**src/rtl/uart_frame_parser_pkg.sv**
```systemverilog
// Shared constants for the UART frame parser: FSM encodings, error codes and helpers.
`default_nettype none

package uart_frame_parser_pkg;

  localparam logic [2:0] S_IDLE    = 3'd0;
  localparam logic [2:0] S_LEN     = 3'd1;
  localparam logic [2:0] S_PAYLOAD = 3'd2;
  localparam logic [2:0] S_CHK     = 3'd3;
  localparam logic [2:0] S_OUT     = 3'd4;

  localparam logic [1:0] ERR_NONE = 2'd0;
  localparam logic [1:0] ERR_LEN  = 2'd1;
  localparam logic [1:0] ERR_CHK  = 2'd2;
  localparam logic [1:0] ERR_TMO  = 2'd3;

  localparam logic [7:0] SOF_DEFAULT = 8'hA5;

  function automatic logic [7:0] sat_inc8(input logic [7:0] v);
    return (v == 8'hFF) ? v : v + 8'd1;
  endfunction

endpackage

`default_nettype wire

```
**src/rtl/uart_frame_parser_buf.sv**
```systemverilog
// Payload store: register array with a synchronous write port and a combinational read port.
`default_nettype none

module uart_frame_parser_buf #(
  parameter int DEPTH  = 16,
  parameter int ADDR_W = 4
) (
  input  logic              clk,
  input  logic              wr_en,
  input  logic [ADDR_W-1:0] wr_addr,
  input  logic [7:0]        wr_data,
  input  logic [ADDR_W-1:0] rd_addr,
  output logic [7:0]        rd_data
);

  logic [7:0] mem [DEPTH];

  always_ff @(posedge clk) begin
    if (wr_en) begin
      mem[wr_addr] <= wr_data;
    end
  end

  assign rd_data = mem[rd_addr];

endmodule

`default_nettype wire

```
**src/rtl/uart_frame_parser.sv**
```systemverilog
// Parses SOF/LEN/payload/CHK frames from a UART byte strobe and replays verified
// payloads as a valid/ready byte stream.
`default_nettype none

module uart_frame_parser
  import uart_frame_parser_pkg::*;
#(
  parameter int         CLK_FREQ     = 125_000_000,
  parameter int         BAUD_RATE    = 115_200,
  parameter int         MAX_LEN      = 16,
  parameter logic [7:0] SOF_BYTE     = SOF_DEFAULT,
  parameter int         TIMEOUT_CLKS = (CLK_FREQ / BAUD_RATE) * 20
) (
  input  logic                         iClk,
  input  logic                         iRst_n,
  input  logic [7:0]                   iRxByte,
  input  logic                         iRxDone,
  output logic [7:0]                   oData,
  output logic                         oValid,
  input  logic                         iReady,
  output logic                         oLast,
  output logic [$clog2(MAX_LEN+1)-1:0] oLen,
  output logic                         oFrameOk,
  output logic                         oFrameErr,
  output logic [1:0]                   oErrCode,
  output logic [7:0]                   oDropCnt
);

  localparam int LEN_W  = $clog2(MAX_LEN + 1);
  localparam int ADDR_W = (MAX_LEN > 1) ? $clog2(MAX_LEN) : 1;
  localparam int TMO_W  = $clog2(TIMEOUT_CLKS + 1);
  localparam logic [7:0]       MAX_LEN_B = 8'(MAX_LEN);
  localparam logic [TMO_W-1:0] TMO_LAST  = TMO_W'(TIMEOUT_CLKS - 1);

  logic [2:0]       state;
  logic [LEN_W-1:0] len;
  logic [LEN_W-1:0] len_m1;
  logic [LEN_W-1:0] wr_ptr;
  logic [LEN_W-1:0] rd_ptr;
  logic [7:0]       sum;
  logic [7:0]       chk_sum;
  logic [TMO_W-1:0] gap_cnt;
  logic             frame_ok;
  logic             frame_err;
  logic [1:0]       err_code;
  logic [7:0]       drop_cnt;
  logic [7:0]       rd_data;
  logic             timed_state;
  logic             timeout;
  logic             len_bad;
  logic             buf_wr;

  assign len_m1      = len - LEN_W'(1);
  assign chk_sum     = sum + iRxByte;
  assign len_bad     = (iRxByte == 8'd0) || (iRxByte > MAX_LEN_B);
  assign timed_state = (state == S_LEN) || (state == S_PAYLOAD) || (state == S_CHK);
  // A strobe landing on the terminal count takes priority over the timeout.
  assign timeout     = timed_state && !iRxDone && (gap_cnt == TMO_LAST);
  assign buf_wr      = (state == S_PAYLOAD) && iRxDone;

  uart_frame_parser_buf #(
    .DEPTH  (MAX_LEN),
    .ADDR_W (ADDR_W)
  ) u_buf (
    .clk     (iClk),
    .wr_en   (buf_wr),
    .wr_addr (wr_ptr[ADDR_W-1:0]),
    .wr_data (iRxByte),
    .rd_addr (rd_ptr[ADDR_W-1:0]),
    .rd_data (rd_data)
  );

  always_ff @(posedge iClk or negedge iRst_n) begin
    if (!iRst_n) begin
      state     <= S_IDLE;
      len       <= '0;
      wr_ptr    <= '0;
      rd_ptr    <= '0;
      sum       <= 8'd0;
      gap_cnt   <= '0;
      frame_ok  <= 1'b0;
      frame_err <= 1'b0;
      err_code  <= ERR_NONE;
      drop_cnt  <= 8'd0;
    end else begin
      frame_ok  <= 1'b0;
      frame_err <= 1'b0;

      if (iRxDone || !timed_state) begin
        gap_cnt <= '0;
      end else begin
        gap_cnt <= gap_cnt + 1'b1;
      end

      if (timeout) begin
        frame_err <= 1'b1;
        err_code  <= ERR_TMO;
        state     <= S_IDLE;
      end else begin
        case (state)
          S_IDLE: begin
            if (iRxDone && (iRxByte == SOF_BYTE)) begin
              state <= S_LEN;
            end
          end
          S_LEN: begin
            if (iRxDone) begin
              if (len_bad) begin
                frame_err <= 1'b1;
                err_code  <= ERR_LEN;
                state     <= S_IDLE;
              end else begin
                len    <= iRxByte[LEN_W-1:0];
                sum    <= iRxByte;
                wr_ptr <= '0;
                state  <= S_PAYLOAD;
              end
            end
          end
          S_PAYLOAD: begin
            if (iRxDone) begin
              sum    <= chk_sum;
              wr_ptr <= wr_ptr + 1'b1;
              if (wr_ptr == len_m1) begin
                state <= S_CHK;
              end
            end
          end
          S_CHK: begin
            if (iRxDone) begin
              if (chk_sum == 8'd0) begin
                frame_ok <= 1'b1;
                rd_ptr   <= '0;
                state    <= S_OUT;
              end else begin
                frame_err <= 1'b1;
                err_code  <= ERR_CHK;
                state     <= S_IDLE;
              end
            end
          end
          S_OUT: begin
            // The receiver cannot be stalled, so bytes arriving mid-stream are lost.
            if (iRxDone) begin
              drop_cnt <= sat_inc8(drop_cnt);
            end
            if (iReady) begin
              rd_ptr <= rd_ptr + 1'b1;
              if (rd_ptr == len_m1) begin
                state <= S_IDLE;
              end
            end
          end
          default: state <= S_IDLE;
        endcase
      end
    end
  end

  assign oValid    = (state == S_OUT);
  assign oData     = oValid ? rd_data : 8'h00;
  assign oLast     = oValid && (rd_ptr == len_m1);
  assign oLen      = oValid ? len : '0;
  assign oFrameOk  = frame_ok;
  assign oFrameErr = frame_err;
  assign oErrCode  = err_code;
  assign oDropCnt  = drop_cnt;

endmodule

`default_nettype wire

```
**config.mk**
```make
export PLATFORM = asap7
export DESIGN_NAME = uart_frame_parser
export DESIGN_NICKNAME = d
export VERILOG_FILES = /design/src/rtl/uart_frame_parser_pkg.sv /design/src/rtl/uart_frame_parser_buf.sv /design/src/rtl/uart_frame_parser.sv
export SDC_FILE = /design/constraint.sdc
export NUM_CORES = 1
export LEC_CHECK = 0
export BUFFER_PORTS_ARGS = -buffer_cell BUFx4_ASAP7_75t_R
export CORE_MARGIN = 2
export CORE_UTILIZATION = 30
export CORNER = TC
export CTS_BUF_LIST = BUFx4_ASAP7_75t_R BUFx8_ASAP7_75t_R
export DETAILED_ROUTE_END_ITERATION = 7
export GPL_TIMING_DRIVEN = 0
export PLACE_DENSITY = 0.5
export SLEW_MARGIN = 20
export SYNTH_ARGS = -nofsm -noshare
export SYNTH_HDL_FRONTEND = slang
export SYNTH_SLANG_ARGS = --single-unit
```
**constraint.sdc**
```tcl
# times in ps, capacitances in fF
create_clock -name iClk -period 400 [get_ports iClk]
set_input_delay 20 -clock iClk [delete_from_list [all_inputs] [get_ports iClk]]
set_output_delay 20 -clock iClk [all_outputs]
set_load 2 [all_outputs]
```
=== Word level (Yosys, flattened, before mapping) ===
Memory sizes are Yosys's and may differ from the RTL's.
Index checks and enable logic that the tools add are counted.

* Shift-type cells: 0
* Muxes and demuxes: 44
* Divide/modulo/power cells: 0
* Equality and inequality tests: 24
* $lt $le $gt $ge: 1
* Reductions and logical operators: 23
* Add/subtract/negate cells: 6
* $mul: 0
* Bitwise operators: 3

{| class="wikitable"
|+ Operator list
! kind !! count
|-
| $mux 5 || 7
|-
| $mux 8 || 4
|-
| $mux 3 || 9
|-
| $pmux 5 s2 || 2
|-
| $ne 3x3->1 const B || 6
|-
| $eq 8x8->1 const B || 2
|-
| $logic_not 8->1 || 2
|-
| $pmux 8 s2 || 1
|-
| $add 15x1->15 const B || 1
|-
| $eq 15x15->1 const B || 1
|-
| $mux 15 || 1
|-
| $pmux 3 s5 || 1
|-
| $reduce_and 5->1 || 3
|-
| $mux 2 || 6
|-
| $mux 1 || 11
|-
| $add 5x1->5 const B || 2
|-
| $eq 5x5->1 || 2
|-
| $add 8x1->8 const B || 1
|-
| $add 8x8->8 || 1
|-
| $gt 8x5->1 const B || 1
|-
| $ne 2x2->1 const B || 4
|-
| $reduce_and 4->1 || 2
|-
| $reduce_and 7->1 || 1
|-
| $eq 3x2->1 const B || 2
|-
| 15 further kinds || 28
|}

* Memories kept: 1
* Output and inout bits: 27
* Memory bits (read-only): 0
* Register bits: 53
* Bits in latches: 0
* RAM bits: 128
* Input port bits: 12
* Word-level logic and storage cells: 112

{| class="wikitable"
|+ Memories
! name !! words !! bits a word !! rd ports !! clocked after Yosys merged registers in !! write ports !! line !! RTL
|-
| u_buf.mem || 16 || 8 || 1 || 0 || 1 || uart_frame_parser_buf.sv:16 || <nowiki>logic [7:0] mem [DEPTH];</nowiki>
|}

=== Longest topological paths before layout ===
Gate-level depths: netlist (run 1).

* Word-level depth: 7
* Depth in mapped cells: 10
* Mapped depth without buffers: 10

=== Modules after synthesis ===
From an unflattened synthesis (run 1), not the netlist that was laid out.

* Cell total of the unflattened synthesis: 1075
* Area total of the unflattened synthesis: 142.213 um2

{| class="wikitable"
|+ Modules (own cells, without submodules)
! module !! cells an instance !! sequential area each (um2) !! area an instance (um2) !! times used
|-
| uart_frame_parser_buf || 694 || 37.325 || 90.454 || 1
|-
| uart_frame_parser || 381 || 20.091 || 51.759 || 1
|}

=== Worst setup path before layout (run 1) ===
Ideal clock, no wire load.

* Path kind: reg2reg
* From: reg sum[0]
* To: reg state[2]
* Buffers on the path: 0
* Stages on the path, launching flop included: 11
* Path slack: -14.7 ps
* Data required time: 372.4 ps
* Data arrival time: 387.0 ps
* Library setup time: 27.6 ps
* Cell sequence: DFFASRHQNx1 -> INVx1 -> AND2x2 -> FAx1 -> INVx1 -> MAJx2 -> AO21x1 -> XOR2x2 -> OR5x1 -> OR5x1 -> OAI21x1

* Word-level cells in the longest chain between the ends: 6

{| class="wikitable"
|+ RTL lines
! what !! line !! RTL
|-
| start, declared || uart_frame_parser.sv:40 || <nowiki>logic [7:0] sum;</nowiki>
|-
| start signal, assigned || uart_frame_parser.sv:114 || <nowiki>sum <= iRxByte;</nowiki>
|-
| start signal, assigned || uart_frame_parser.sv:122 || <nowiki>sum <= chk_sum;</nowiki>
|-
| $add 8x8->8 || uart_frame_parser.sv:54 || <nowiki>assign chk_sum = sum + iRxByte;</nowiki>
|-
| $logic_not 8->1 || uart_frame_parser.sv:131 || <nowiki>if (chk_sum == 8'd0) begin</nowiki>
|-
| $mux 3 || uart_frame_parser.sv:131 ||
|-
| $mux 3 || uart_frame_parser.sv:130 || <nowiki>if (iRxDone) begin</nowiki>
|-
| $pmux 3 s5 || uart_frame_parser.sv:100 || <nowiki>case (state)</nowiki>
|-
| $mux 3 || uart_frame_parser.sv:95 || <nowiki>if (timeout) begin</nowiki>
|-
| end signal, assigned || uart_frame_parser.sv:98 || <nowiki>state <= S_IDLE;</nowiki>
|-
| end signal, assigned || uart_frame_parser.sv:103 || <nowiki>state <= S_LEN;</nowiki>
|-
| end signal, assigned || uart_frame_parser.sv:134 || <nowiki>state <= S_OUT;</nowiki>
|-
| end, declared || uart_frame_parser.sv:35 || <nowiki>logic [2:0] state;</nowiki>
|}

Every way passes these cells. The select of a mux whose other input is x is not followed.
A chain may end at the register's enable or synchronous reset.

=== Final worst setup path (run 1) ===
* From: reg rd_ptr[0]
* To: out oData[4]

* Word-level cells in the longest chain between the ends: 2

{| class="wikitable"
|+ RTL lines
! what !! line !! RTL
|-
| start, declared || uart_frame_parser.sv:39 || <nowiki>logic [LEN_W-1:0] rd_ptr;</nowiki>
|-
| start signal, assigned || uart_frame_parser.sv:148 || <nowiki>rd_ptr <= rd_ptr + 1'b1;</nowiki>
|-
| $mem_v2 16x8 || - ||
|-
| $mux 8 || uart_frame_parser.sv:161 || <nowiki>assign oData = oValid ? rd_data : 8'h00;</nowiki>
|-
| end, declared || uart_frame_parser.sv:18 || <nowiki>output logic [7:0] oData,</nowiki>
|}

Every way passes these cells.

==> reports/results.ini, run 1 <==
[place]
place.gp.congestion = 0.588
hpwl_um = 2480
portBuffers = 34
dp.cells = 1337
place_area_um2 = 150

[synth]
synth_comb_area_leader = simple AND/OR/NAND/NOR gates
synth_compound_area_share_pct = 23.0
synth-adder-area-share_pct = 0.428
synth_cell_type_count = 33
avgSynthCellArea_um2 = 0.128
ys_seq_area_share_pct = 41.1
synth_simple_gate_area_share_pct = 24.8
ys_ff_latch = 181
ys_warn_count = 1
synthXorXnorAreaFrac_pct = 3.67
syn_inst = 1093
syn-cell-area_um2 = 140

[flow_run]
cap_violations = 0

[worst_setup_path]
crit_arrival_ps = 382
critPathMaxStageDelay_ps = 69
critical_path.slowest_cell = DFFASRHQNx1
worstPathRequired_ps = 380
crit_fanout = 10
critPathKind = reg -> out
cp-start-kind = register
path_cells = BUFx3 > BUFx4f > NAND2x1 > OA211x2 > OR3x1 > OA211x2 > OA21x2 > BUFx4
path_delay_family = compound AO/OA/AOI/OAI gates
crit_buf_inv = 3
cp_common_cell = OA211x2
cp-end-kind = output port

[clock_tree]
cts_sinks = 181
htree_num_levels = 4
numCtsBuffers = 17
cts-root-buf = BUFx8
clk_latency_ps = 69
clkTransAtPathRegs_ps = 20
cts_tree = done
cts_buffer_depth = 2

[sta]
max_freq_mhz = 2490
final.period_utilization_pct = 100
setup-tns-final_ps = -1.71
slew_viol_final = 0
tightest_slew_ps = 96.3
finalSetupViolCount = 2
fin_ws_ps = -1.54
period_needed_ps = 402
rsz0062_at_grt = true
finalClockSkew_ps = 6.73
finalHoldViolCount = 0
slew_headroom_pct = 69.9

[status]
status = finished with violations
violations = setup timing

[floorplanning]
initial_core_util_pct = 30.5
ioPinCount = 39
die_x_um = 25.6
design.die.area_um2 = 654
rows = 79
core-area_um2 = 458
die_h_um = 25.6

[drt]
vias = 9934
drtIter0Drc = 239
wl_per_cell_um = 2.51
drc = 0
drt-total-wl_um = 3500
firstDrtPassIters = 4
antenna_left = 0
drt-vias-per-instance = 7.14

[power_and_ir_drop]
leakage_uw = 0.139
max-vdd-ir-drop_mv = 3.69
cellPowerDensity_nw_per_um2 = 15100

[layout]
syn_to_final_growth_pct = 13.4
nNetsFinal = 1233
antenna_cells = 0
multi_input_area_um2 = 72.5
num-fill-cells = 2278
final_cell_count_no_fill = 1391
final-seq-area_um2 = 57.4
final_cell_mix = AO21x1, NOR2x1, DFFHQNx1
layout_commonest_cell = AO21x1
finalInstanceArea_um2 = 158
drive_gt1_share_pct = 32.5

[hold_path]
hp-class = in -> reg

[global_route]
grt_pass1_wl_um = 5150
first_global_vias = 8723
grt_max_degree = 50
grt_remaining_overflow = 0
grt_usage_pct = 6.43

cells by family (layout without fill, tap and decap cells):
group / count (synthesis) / count (layout)
xor gates and xnor gates: 32 / 32
and+or+nand+nor: 385 / 385
AOI/OAI and AO/OA: 324 / 324
DFF: 181 / 181
adders and majority gates: 4 / 4
other: 1 / 53
buffers and inverters: 166 / 254
final timing paths:
| kind | to | startpoint | slack, ps | depth (start not counted) |
|---|---|---|---|---|
| setup / recovery | oData[4] | rd_ptr[0] | -2 | 8 |
| hold / removal | state[2] | iRxDone | 4 | 3 |
| setup reg to reg | rd_ptr[3] | sum[0] | 3 | 10 |
| hold reg to reg | oErrCode[0] | oErrCode[0] | 57 | 1 |
| max in group asynchronous | state[0] | iRst_n | 290 | 7 |
| min in group asynchronous | wr_ptr[3] | iRst_n | 15 | 5 |
worst min-delay path: cells and delay by family:
family          cells  cell delay, ps
buf+inv             2              52
compound gates      1              13
stage by stage:
stage          setup WS, ps  total power [uW]  utilization (%)  hold slack (ps)
3_5_place_dp          -46.5              1990             32.7             47.7
5_1_grt               -15.2              2480             34.6             1.07
3_3_place_gp          -44.7              1990             32.7             47.2
2_1_floorplan         0.691              1860                -            -1.16
4_1_cts               -2.17              2390             34.2             1.06
6_report              -1.54              2390             34.6             3.98
registers in the layout, indices dropped and copies added (netlist names):
register,count
state,3
u_buf.mem,128
len,5
rd_ptr,5
wr_ptr,5
sum,8
oDropCnt,8
oFrameErr,1
oFrameOk,1
oErrCode,2
gap_cnt,15
final cells by class:
type	instances	share of cell area, %
Clock buffer	19	2.10
Inverter	78	2.21
Multi-Input combinational cell	745	45.8
Clock inverter	13	1.01
Tie cell	53	1.46
Tap cell	158	2.91
Sequential cell	181	36.2
Timing Repair Buffer	56	3.63
Buffer	88	4.66
synthesized netlist by cell type:
library cell / instances / area share [%]
AND2x2: 65 / 4.1
AND3x1: 44 / 2.8
AND4x1: 8 / 0.58
AND5x1: 5 / 0.42
AO21x1: 181 / 11
AO221x1: 3 / 0.31
AO22x1: 6 / 0.56
AO32x1: 1 / 0.083
AOI211x1: 2 / 0.25
AOI21x1: 6 / 0.50
AOI22x1: 2 / 0.21
BUFx2: 88 / 4.6
DFFASRHQNx1: 53 / 14
DFFHQNx1: 128 / 27
FAx1: 1 / 0.15
INVx1: 78 / 2.4
MAJx2: 3 / 0.28
NAND2x1: 64 / 4.0
NAND3x1: 2 / 0.23
NOR2x1: 129 / 8.1
NOR3x1: 2 / 0.23
OA211x2: 39 / 3.3
OA21x2: 60 / 4.4
OA22x2: 3 / 0.31
OAI21x1: 20 / 1.7
OAI22x1: 1 / 0.10
OR2x2: 18 / 1.1
OR3x1: 30 / 1.9
OR4x1: 12 / 0.88
OR5x1: 6 / 0.50
TIEHIx1: 1 / 0.031
XNOR2x2: 23 / 2.6
XOR2x2: 9 / 1.0
power breakdown:
part	total [uW]	internal, uW	switching [uW]
Combinational	1040	570	465
Clock	388	177	211
Sequential	968	836	132
repair_timing:
item,in CTS,in global routing
hold buffers,7,0
pin swaps,4,3
hold endpoints to repair,58,0
cloned,1,0
endpoints found under the setup margin,18,19
setup buffers,7,5
resized for setup,29,14
per-layer routing:
layer  vias up  routed length, um  GRT usage, %
M2        5602               1560          16.0
M6           0                  0             0
M1        3861                  -             -
M3         415               1670          12.4
M4          56                179          1.12
M5           0                 81          1.78
M7           -                  0             0
No activity file was read; power rests on OpenSTA's default activity.
==> run 2: changes to the inputs <==
BUFFER_PORTS_ARGS = default   (was -buffer_cell BUFx4_ASAP7_75t_R)
DONT_BUFFER_PORTS = 1   (was default)
==> run 2 against run 1 <==
- the run now ends clean
- die area stayed put
- worst setup slack better by 11 ps
- sequential cell count stayed put
- clock-buffer cell count stayed put
- global-route usage is 0.055 points lower
- total power is 1.0% lower
- critical endpoint is now gap_cnt[14]
- fmax is 2.9% higher
- non-clock buffer count is 33 lower
- first-iteration DRC count is 5.4% lower
==> reports/results.ini, run 2 (same netlist as run 1, synthesis figures left out) <==
[layout]
nNetsFinal = 1200  ; -2.7%
num-fill-cells = 2239  ; -1.7%
final_cell_mix = AO21x1, NOR2x1, DFFHQNx1
drive_gt1_share_pct = 30.7  ; -1.9 points
largest-register = u_buf.mem
syn_to_final_growth_pct = 10.2
antenna_cells = 0  ; unchanged
reg_top3 = u_buf.mem x128, gap_cnt x15
layout_commonest_cell = AO21x1
largest_register_ffs = 128  ; unchanged

[sta]
slew_headroom_pct = 60.3  ; -9.6 points
fin_ws_ps = 9.75  ; +11.3 ps
timing.hold.ws_ps = 6.96  ; +2.98 ps
max_freq_mhz = 2560  ; +2.9%
finalClockSkew_ps = 6.48  ; -0.256 ps
tightest_slew_ps = 127  ; +30.6 ps
finalSetupViolCount = 0  ; -2
final.period_utilization_pct = 97.6  ; -2.8 points
slew_viol_final = 0  ; unchanged
period_needed_ps = 390  ; -11.3 ps
rsz0062_at_grt = true
finalHoldViolCount = 0  ; unchanged

[clock_tree]
clkTransAtPathRegs_ps = 22  ; +2 ps
cts_sinks = 181  ; unchanged
cts_buffer_depth = 2  ; unchanged
cts-root-buf = BUFx8
numCtsBuffers = 17  ; unchanged
htree_num_levels = 4  ; unchanged
cts_tree = done
clk_latency_ps = 69  ; about the same

[global_route]
grt_usage_pct = 6.37  ; -0.055 points
first_global_vias = 8658  ; -0.75%
grt_remaining_overflow = 0  ; unchanged
grt_pass1_wl_um = 5090  ; -1.2%
grt_max_degree = 54  ; +8.0%

[drt]
firstDrtPassIters = 4  ; unchanged
wl_per_cell_um = 2.57  ; +2.4%
antenna_left = 0  ; unchanged
drt-vias-per-instance = 7.27  ; +1.7%
drt-total-wl_um = 3500  ; about the same
vias = 9868  ; -0.66%
drc = 0  ; unchanged
drtIter0Drc = 226  ; -5.4%

[power_and_ir_drop]
cellPowerDensity_nw_per_um2 = 15400  ; +1.9%
switching_power_uw = 806  ; -0.29%
combPwrFrac_pct = 42.8  ; -0.5 points
p_int_uw = 1560  ; -1.4%
netSwitchingFraction_pct = 34.0  ; +0.24 points
seq_power_share_pct = 40.9  ; +0.4 points
leakage_uw = 0.128  ; -7.4%
power_frac_clock_pct = 16.3  ; about the same
max-vdd-ir-drop_mv = 4.32  ; +17%

[floorplanning]
initial_core_util_pct = 30.5  ; unchanged
design.die.area_um2 = 654  ; unchanged
die_h_um = 25.6  ; unchanged
die_x_um = 25.6  ; unchanged
core-area_um2 = 458  ; unchanged
ioPinCount = 39  ; unchanged
rows = 79  ; unchanged

[worst_setup_path]
crit_fanout = 6  ; -4
critPathKind = reg -> reg
worstPathRequired_ps = 448  ; +68 ps
cp-start-kind = register
crit_arrival_ps = 439  ; +57 ps
rr_worst_depth = 7  ; -3
cp-end-kind = register

[flow_run]
cap_violations = 0  ; unchanged

[hold_path]
hp-class = in -> reg
hold_depth = 4  ; +1

[place]
dp_slack_ps = -37.9  ; +8.53 ps
hpwl_um = 2470  ; -0.29%
portBuffers = 0  ; -100%
place.gp.congestion = 0.566  ; -3.7%

[status]
status = finished clean

## run 2: worst paths after layout
path,startpoint,end,slack (ps)
hold / removal,iRxDone,wr_ptr[3],7
setup / recovery,gap_cnt[0],gap_cnt[14],10
min in group asynchronous,iRst_n,sum[2],16
max in group asynchronous,iRst_n,wr_ptr[1],332
setup reg to reg,gap_cnt[0],gap_cnt[14],10
hold reg to reg,oErrCode[0],oErrCode[0],57
## run 2: per-layer routing
metal | global-route usage [%] | wire length [um]
M7 | 0 | 0
M6 | 0 | 0
M5 | 1.82 | 88
M4 | 0.965 | 159
M3 | 12.5 | 1670
M2 | 15.7 | 1580
## run 2: power groups by stage
stage	clock, uW	combinational [uW]	sequential (uW)
2_1_floorplan	0	883	974
3_3_place_gp	0	983	990
3_5_place_dp	0	985	989
4_1_cts	392	1000	970
5_1_grt	407	1060	980
6_report	385	1010	969
## run 2: repair_timing
item / CTS / global route
hold buffers: 14 / 1
setup buffers: 3 / 5
setup endpoints to repair: 18 / 20
endpoints found under the hold margin: 87 / 2
pin swaps: 2 / 3
## run 2: cell type report
cell class	count	area, um2	area share (%)
Buffer	88	6.58	4.27
Clock inverter	13	1.87	1.21
Clock buffer	19	3.18	2.06
Inverter	78	3.46	2.24
Tie cell	53	2.32	1.51
Tap cell	158	4.61	2.99
Multi-Input combinational cell	745	72.5	47.1
Timing Repair Buffer	23	2.00	1.30
Sequential cell	181	57.4	37.3
## run 2: through the flow
step	setup TNS [ps]	util, %	instances	power (uW)	area [um2]
final	0	33.6	1358	2370	154
after global placement	-258	32.0	1303	1970	147
after floorplan	0	-	1145	1860	142
after detailed placement	-273	32.0	1303	1970	147
after global routing	-3.90	33.6	1358	2450	154
after CTS	-3.52	33.4	1352	2360	153
## run 2: critical path, stage by stage, from the launching register on
cell,delay (ps)
DFFASRHQNx1,77
OR5x1,65
OR3x1,47
OR4x1,51
OR2x2,35
OR4x1,42
XOR2x2,34
AND2x2,19
==> run 3: changes to the inputs <==
ABC_AREA = 1   (was default)
MAX_ROUTING_LAYER = M5   (was default)
==> run 3 against run 2 <==
- largest cell class unchanged
- sequential power fell by 36%
- critical endpoint is now rd_ptr[0]
- register-to-register slack improved by 8 ps
- non-clock buffer count fell by 10
- cell count rose by 3.5%
- global-route usage rose by 2.1 points
- combinational power fell by 47%
- fmax rose by 2.0%
==> reports/results.ini, run 3 <==
[status]
status = finished clean

[layout]
drive_gt1_share_pct = 27.9  ; -2.8 points
syn_to_final_growth_pct = 9.83
finalInstanceArea_um2 = 161  ; +4.3%
antenna_cells = 0  ; unchanged
final_cell_mix = NAND2x1, AO21x1, DFFHQNx1
nNetsFinal = 1245  ; +3.8%
num-fill-cells = 2274  ; +1.6%
final_cell_count_no_fill = 1406  ; +3.5%
largest_register_ffs = 128  ; unchanged
reg_top3 = u_buf.mem x128, gap_cnt x15
largest-register = u_buf.mem
layout_commonest_cell = NAND2x1

[flow_run]
cap_violations = 0  ; unchanged

[power_and_ir_drop]
leakage_uw = 0.146  ; +14%
p_int_uw = 984  ; -37%
switching_power_uw = 557  ; -31%
max-vdd-ir-drop_mv = 4.44  ; +2.6%
power_frac_clock_pct = 25.3  ; +9.0 points
seq_power_share_pct = 40.3  ; -0.6 points
combPwrFrac_pct = 34.4  ; -8.4 points
cellPowerDensity_nw_per_um2 = 9600  ; -38%
netSwitchingFraction_pct = 36.2  ; +2.1 points

[clock_tree]
cts-root-buf = BUFx8
cts_sinks = 181  ; unchanged
cts_tree = done
clkTransAtPathRegs_ps = 19  ; -4 ps
htree_num_levels = 4  ; unchanged
cts_buffer_depth = 2  ; unchanged
clk_latency_ps = 67  ; -2 ps
numCtsBuffers = 17  ; unchanged

[global_route]
grt_pass1_wl_um = 5390  ; +6.0%
grt_usage_pct = 8.46  ; +2.1 points
first_global_vias = 8998  ; +3.9%
grt_max_degree = 54  ; unchanged
grt_remaining_overflow = 0  ; unchanged

[synth]
synth_top_area_cell = DFFHQNx1
avgSynthCellArea_um2 = 0.129  ; +0.69%
syn_inst = 1136  ; +3.9%
ys_warn_count = 1  ; unchanged
synth_cell_type_count = 39  ; +18%
synth-main-ff-cell = DFFHQNx1
ys_seq_area_share_pct = 39.3  ; -1.8 points
yosysMostFrequentCell = NAND2x1
async_flop_share_pct = 29.3  ; unchanged
syn-cell-area_um2 = 146  ; +4.7%
synth.area.top_cells = DFFHQNx1, DFFASRHQNx1, NAND2x1
yosys-top-cells-count = NAND2x1, AO21x1, DFFHQNx1
ys_ff_latch = 181  ; unchanged
synth_top_area_share_pct = 25.5  ; -1.2 points

[sta]
setup-tns-final_ps = 0  ; unchanged
finalClockSkew_ps = 4.97  ; -1.50 ps
tightest_slew_ps = 96.9  ; -30.1 ps
finalHoldViolCount = 0  ; unchanged
final.period_utilization_pct = 95.6  ; -1.9 points
finalSetupViolCount = 0  ; unchanged
slew_headroom_pct = 69.7  ; +9.4 points
period_needed_ps = 383  ; -7.68 ps
timing.hold.ws_ps = 5.98  ; -0.979 ps
rsz0062_at_grt = false
slew_viol_final = 0  ; unchanged
max_freq_mhz = 2610  ; +2.0%

[drt]
wl_per_cell_um = 2.61  ; +1.4%
antenna_left = 0  ; unchanged
drc = 0  ; unchanged
drt-vias-per-instance = 7.26  ; about the same
drtIter0Drc = 237  ; +4.9%
firstDrtPassIters = 5  ; +1
vias = 10200  ; +3.5%
drt-total-wl_um = 3670  ; +5.0%

[floorplanning]
die_h_um = 26.1  ; +1.9%
initial_core_util_pct = 30.4  ; -0.057 points
design.die.area_um2 = 680  ; +3.9%
die_x_um = 26.1  ; +1.9%
rows = 81  ; +2.5%
core-area_um2 = 481  ; +4.9%
ioPinCount = 39  ; unchanged

[place]
place.gp.congestion = 0.610  ; +7.8%
portBuffers = 0  ; unchanged
dp.cells = 1350  ; +3.6%
hpwl_um = 2660  ; +7.3%
place_area_um2 = 153  ; +4.5%

[worst_setup_path]
critPathKind = reg -> reg
crit_arrival_ps = 431  ; -7 ps
crit_fanout = 6  ; unchanged
worstPathRequired_ps = 449  ; about the same
cp-end-kind = register
cp-start-kind = register

[hold_path]
hp-class = in -> reg

run 3: changes by cell type after synthesis, sizes merged, moves of 24 or more:
| cell | change |
|---|---|
| NAND2 | +125 |
| NOR2 | -46 |
| AOI21 | +24 |
| AND2 | -43 |
| OA21 | +50 |
| AO21 | -52 |
run 3: repair_timing:
action | in CTS | in global routing
setup buffers | 4 | 2
gates resized for setup | 2 | 2
hold buffers | 14 | 3
pin swaps | 2 | 1
endpoints found under the hold margin | 88 | 10
setup endpoints to repair | 14 | 14
run 3: final cells by class:
class / instances / area, um2 / area share (%)
clock buffer: 21 / 3.53 / 2.20
sequential: 181 / 57.4 / 35.8
inverter: 101 / 4.64 / 2.89
timing repair buffer: 25 / 2.46 / 1.53
buffer: 76 / 6.24 / 3.89
tie: 53 / 2.32 / 1.44
clock inverter: 10 / 1.33 / 0.826
tap: 162 / 4.72 / 2.94
multi-input combinational: 777 / 77.9 / 48.5
run 3: worst max-delay path: stages (launching register included):
cell,delay [ps]
DFFASRHQNx1,66
INVx2,16
NAND2x1,18
INVx1,15
FAx1,32
INVx1,23
OAI21x1,21
OAI21x1,16
XOR2x2,37
NOR2x1,20
AND2x2,27
AOI21x1,14
BUFx6f,23
OAI21x1,16
NAND2x2,13
run 3: cells by family after synthesis:
family | synth area share, %
buf+inv | 7.40
other cells | 0.0299
flops | 39.3
xor+xnor | 2.87
fa+ha+maj | 0.140
compound gates | 25.0
simple gates | 25.3
run 3: path summary, 6_finish.rpt:
kind                       depth (start not counted)        start  slack [ps]          end
max in group asynchronous                          6       iRst_n         334       sum[2]
min reg2reg                                        1  oDropCnt[7]          55  oDropCnt[7]
min in group asynchronous                          5       iRst_n          13  oDropCnt[5]
min                                                5   iRxByte[0]           6       sum[3]
max                                               14       sum[0]          17    rd_ptr[0]
max reg2reg                                       14       sum[0]          17    rd_ptr[0]
run 3: layer usage:
metal	wire [um]	vias to the layer above	track usage, %	share of wire [%]
M4	210	43	1.69	5.7
M1	-	3912	-	-
M6	0	0	-	0
M3	1760	398	12.8	48
M2	1640	5857	16.0	45
M7	0	-	-	0
M5	58	0	1.07	1.6
run 3: through the flow:
stage | utilization, % | setup slack, ps | power, uW
after floorplan | - | 40.5 | 1100
after global placement | 31.9 | -4.69 | 1150
after detailed placement | 31.9 | -5.06 | 1150
after CTS | 33.2 | 7.95 | 1540
after global routing | 33.4 | 0.844 | 1590
final | 33.4 | 17.4 | 1540
run 3: power by group through the flow:
| stage | logic (uW) | clock network [uW] | registers [uW] |
|---|---|---|---|
| 6_report | 531 | 390 | 621 |
| 5_1_grt | 559 | 412 | 624 |
| 4_1_cts | 526 | 394 | 621 |
| 3_5_place_dp | 513 | 0 | 639 |
| 3_3_place_gp | 513 | 0 | 639 |
| 2_1_floorplan | 463 | 0 | 632 |
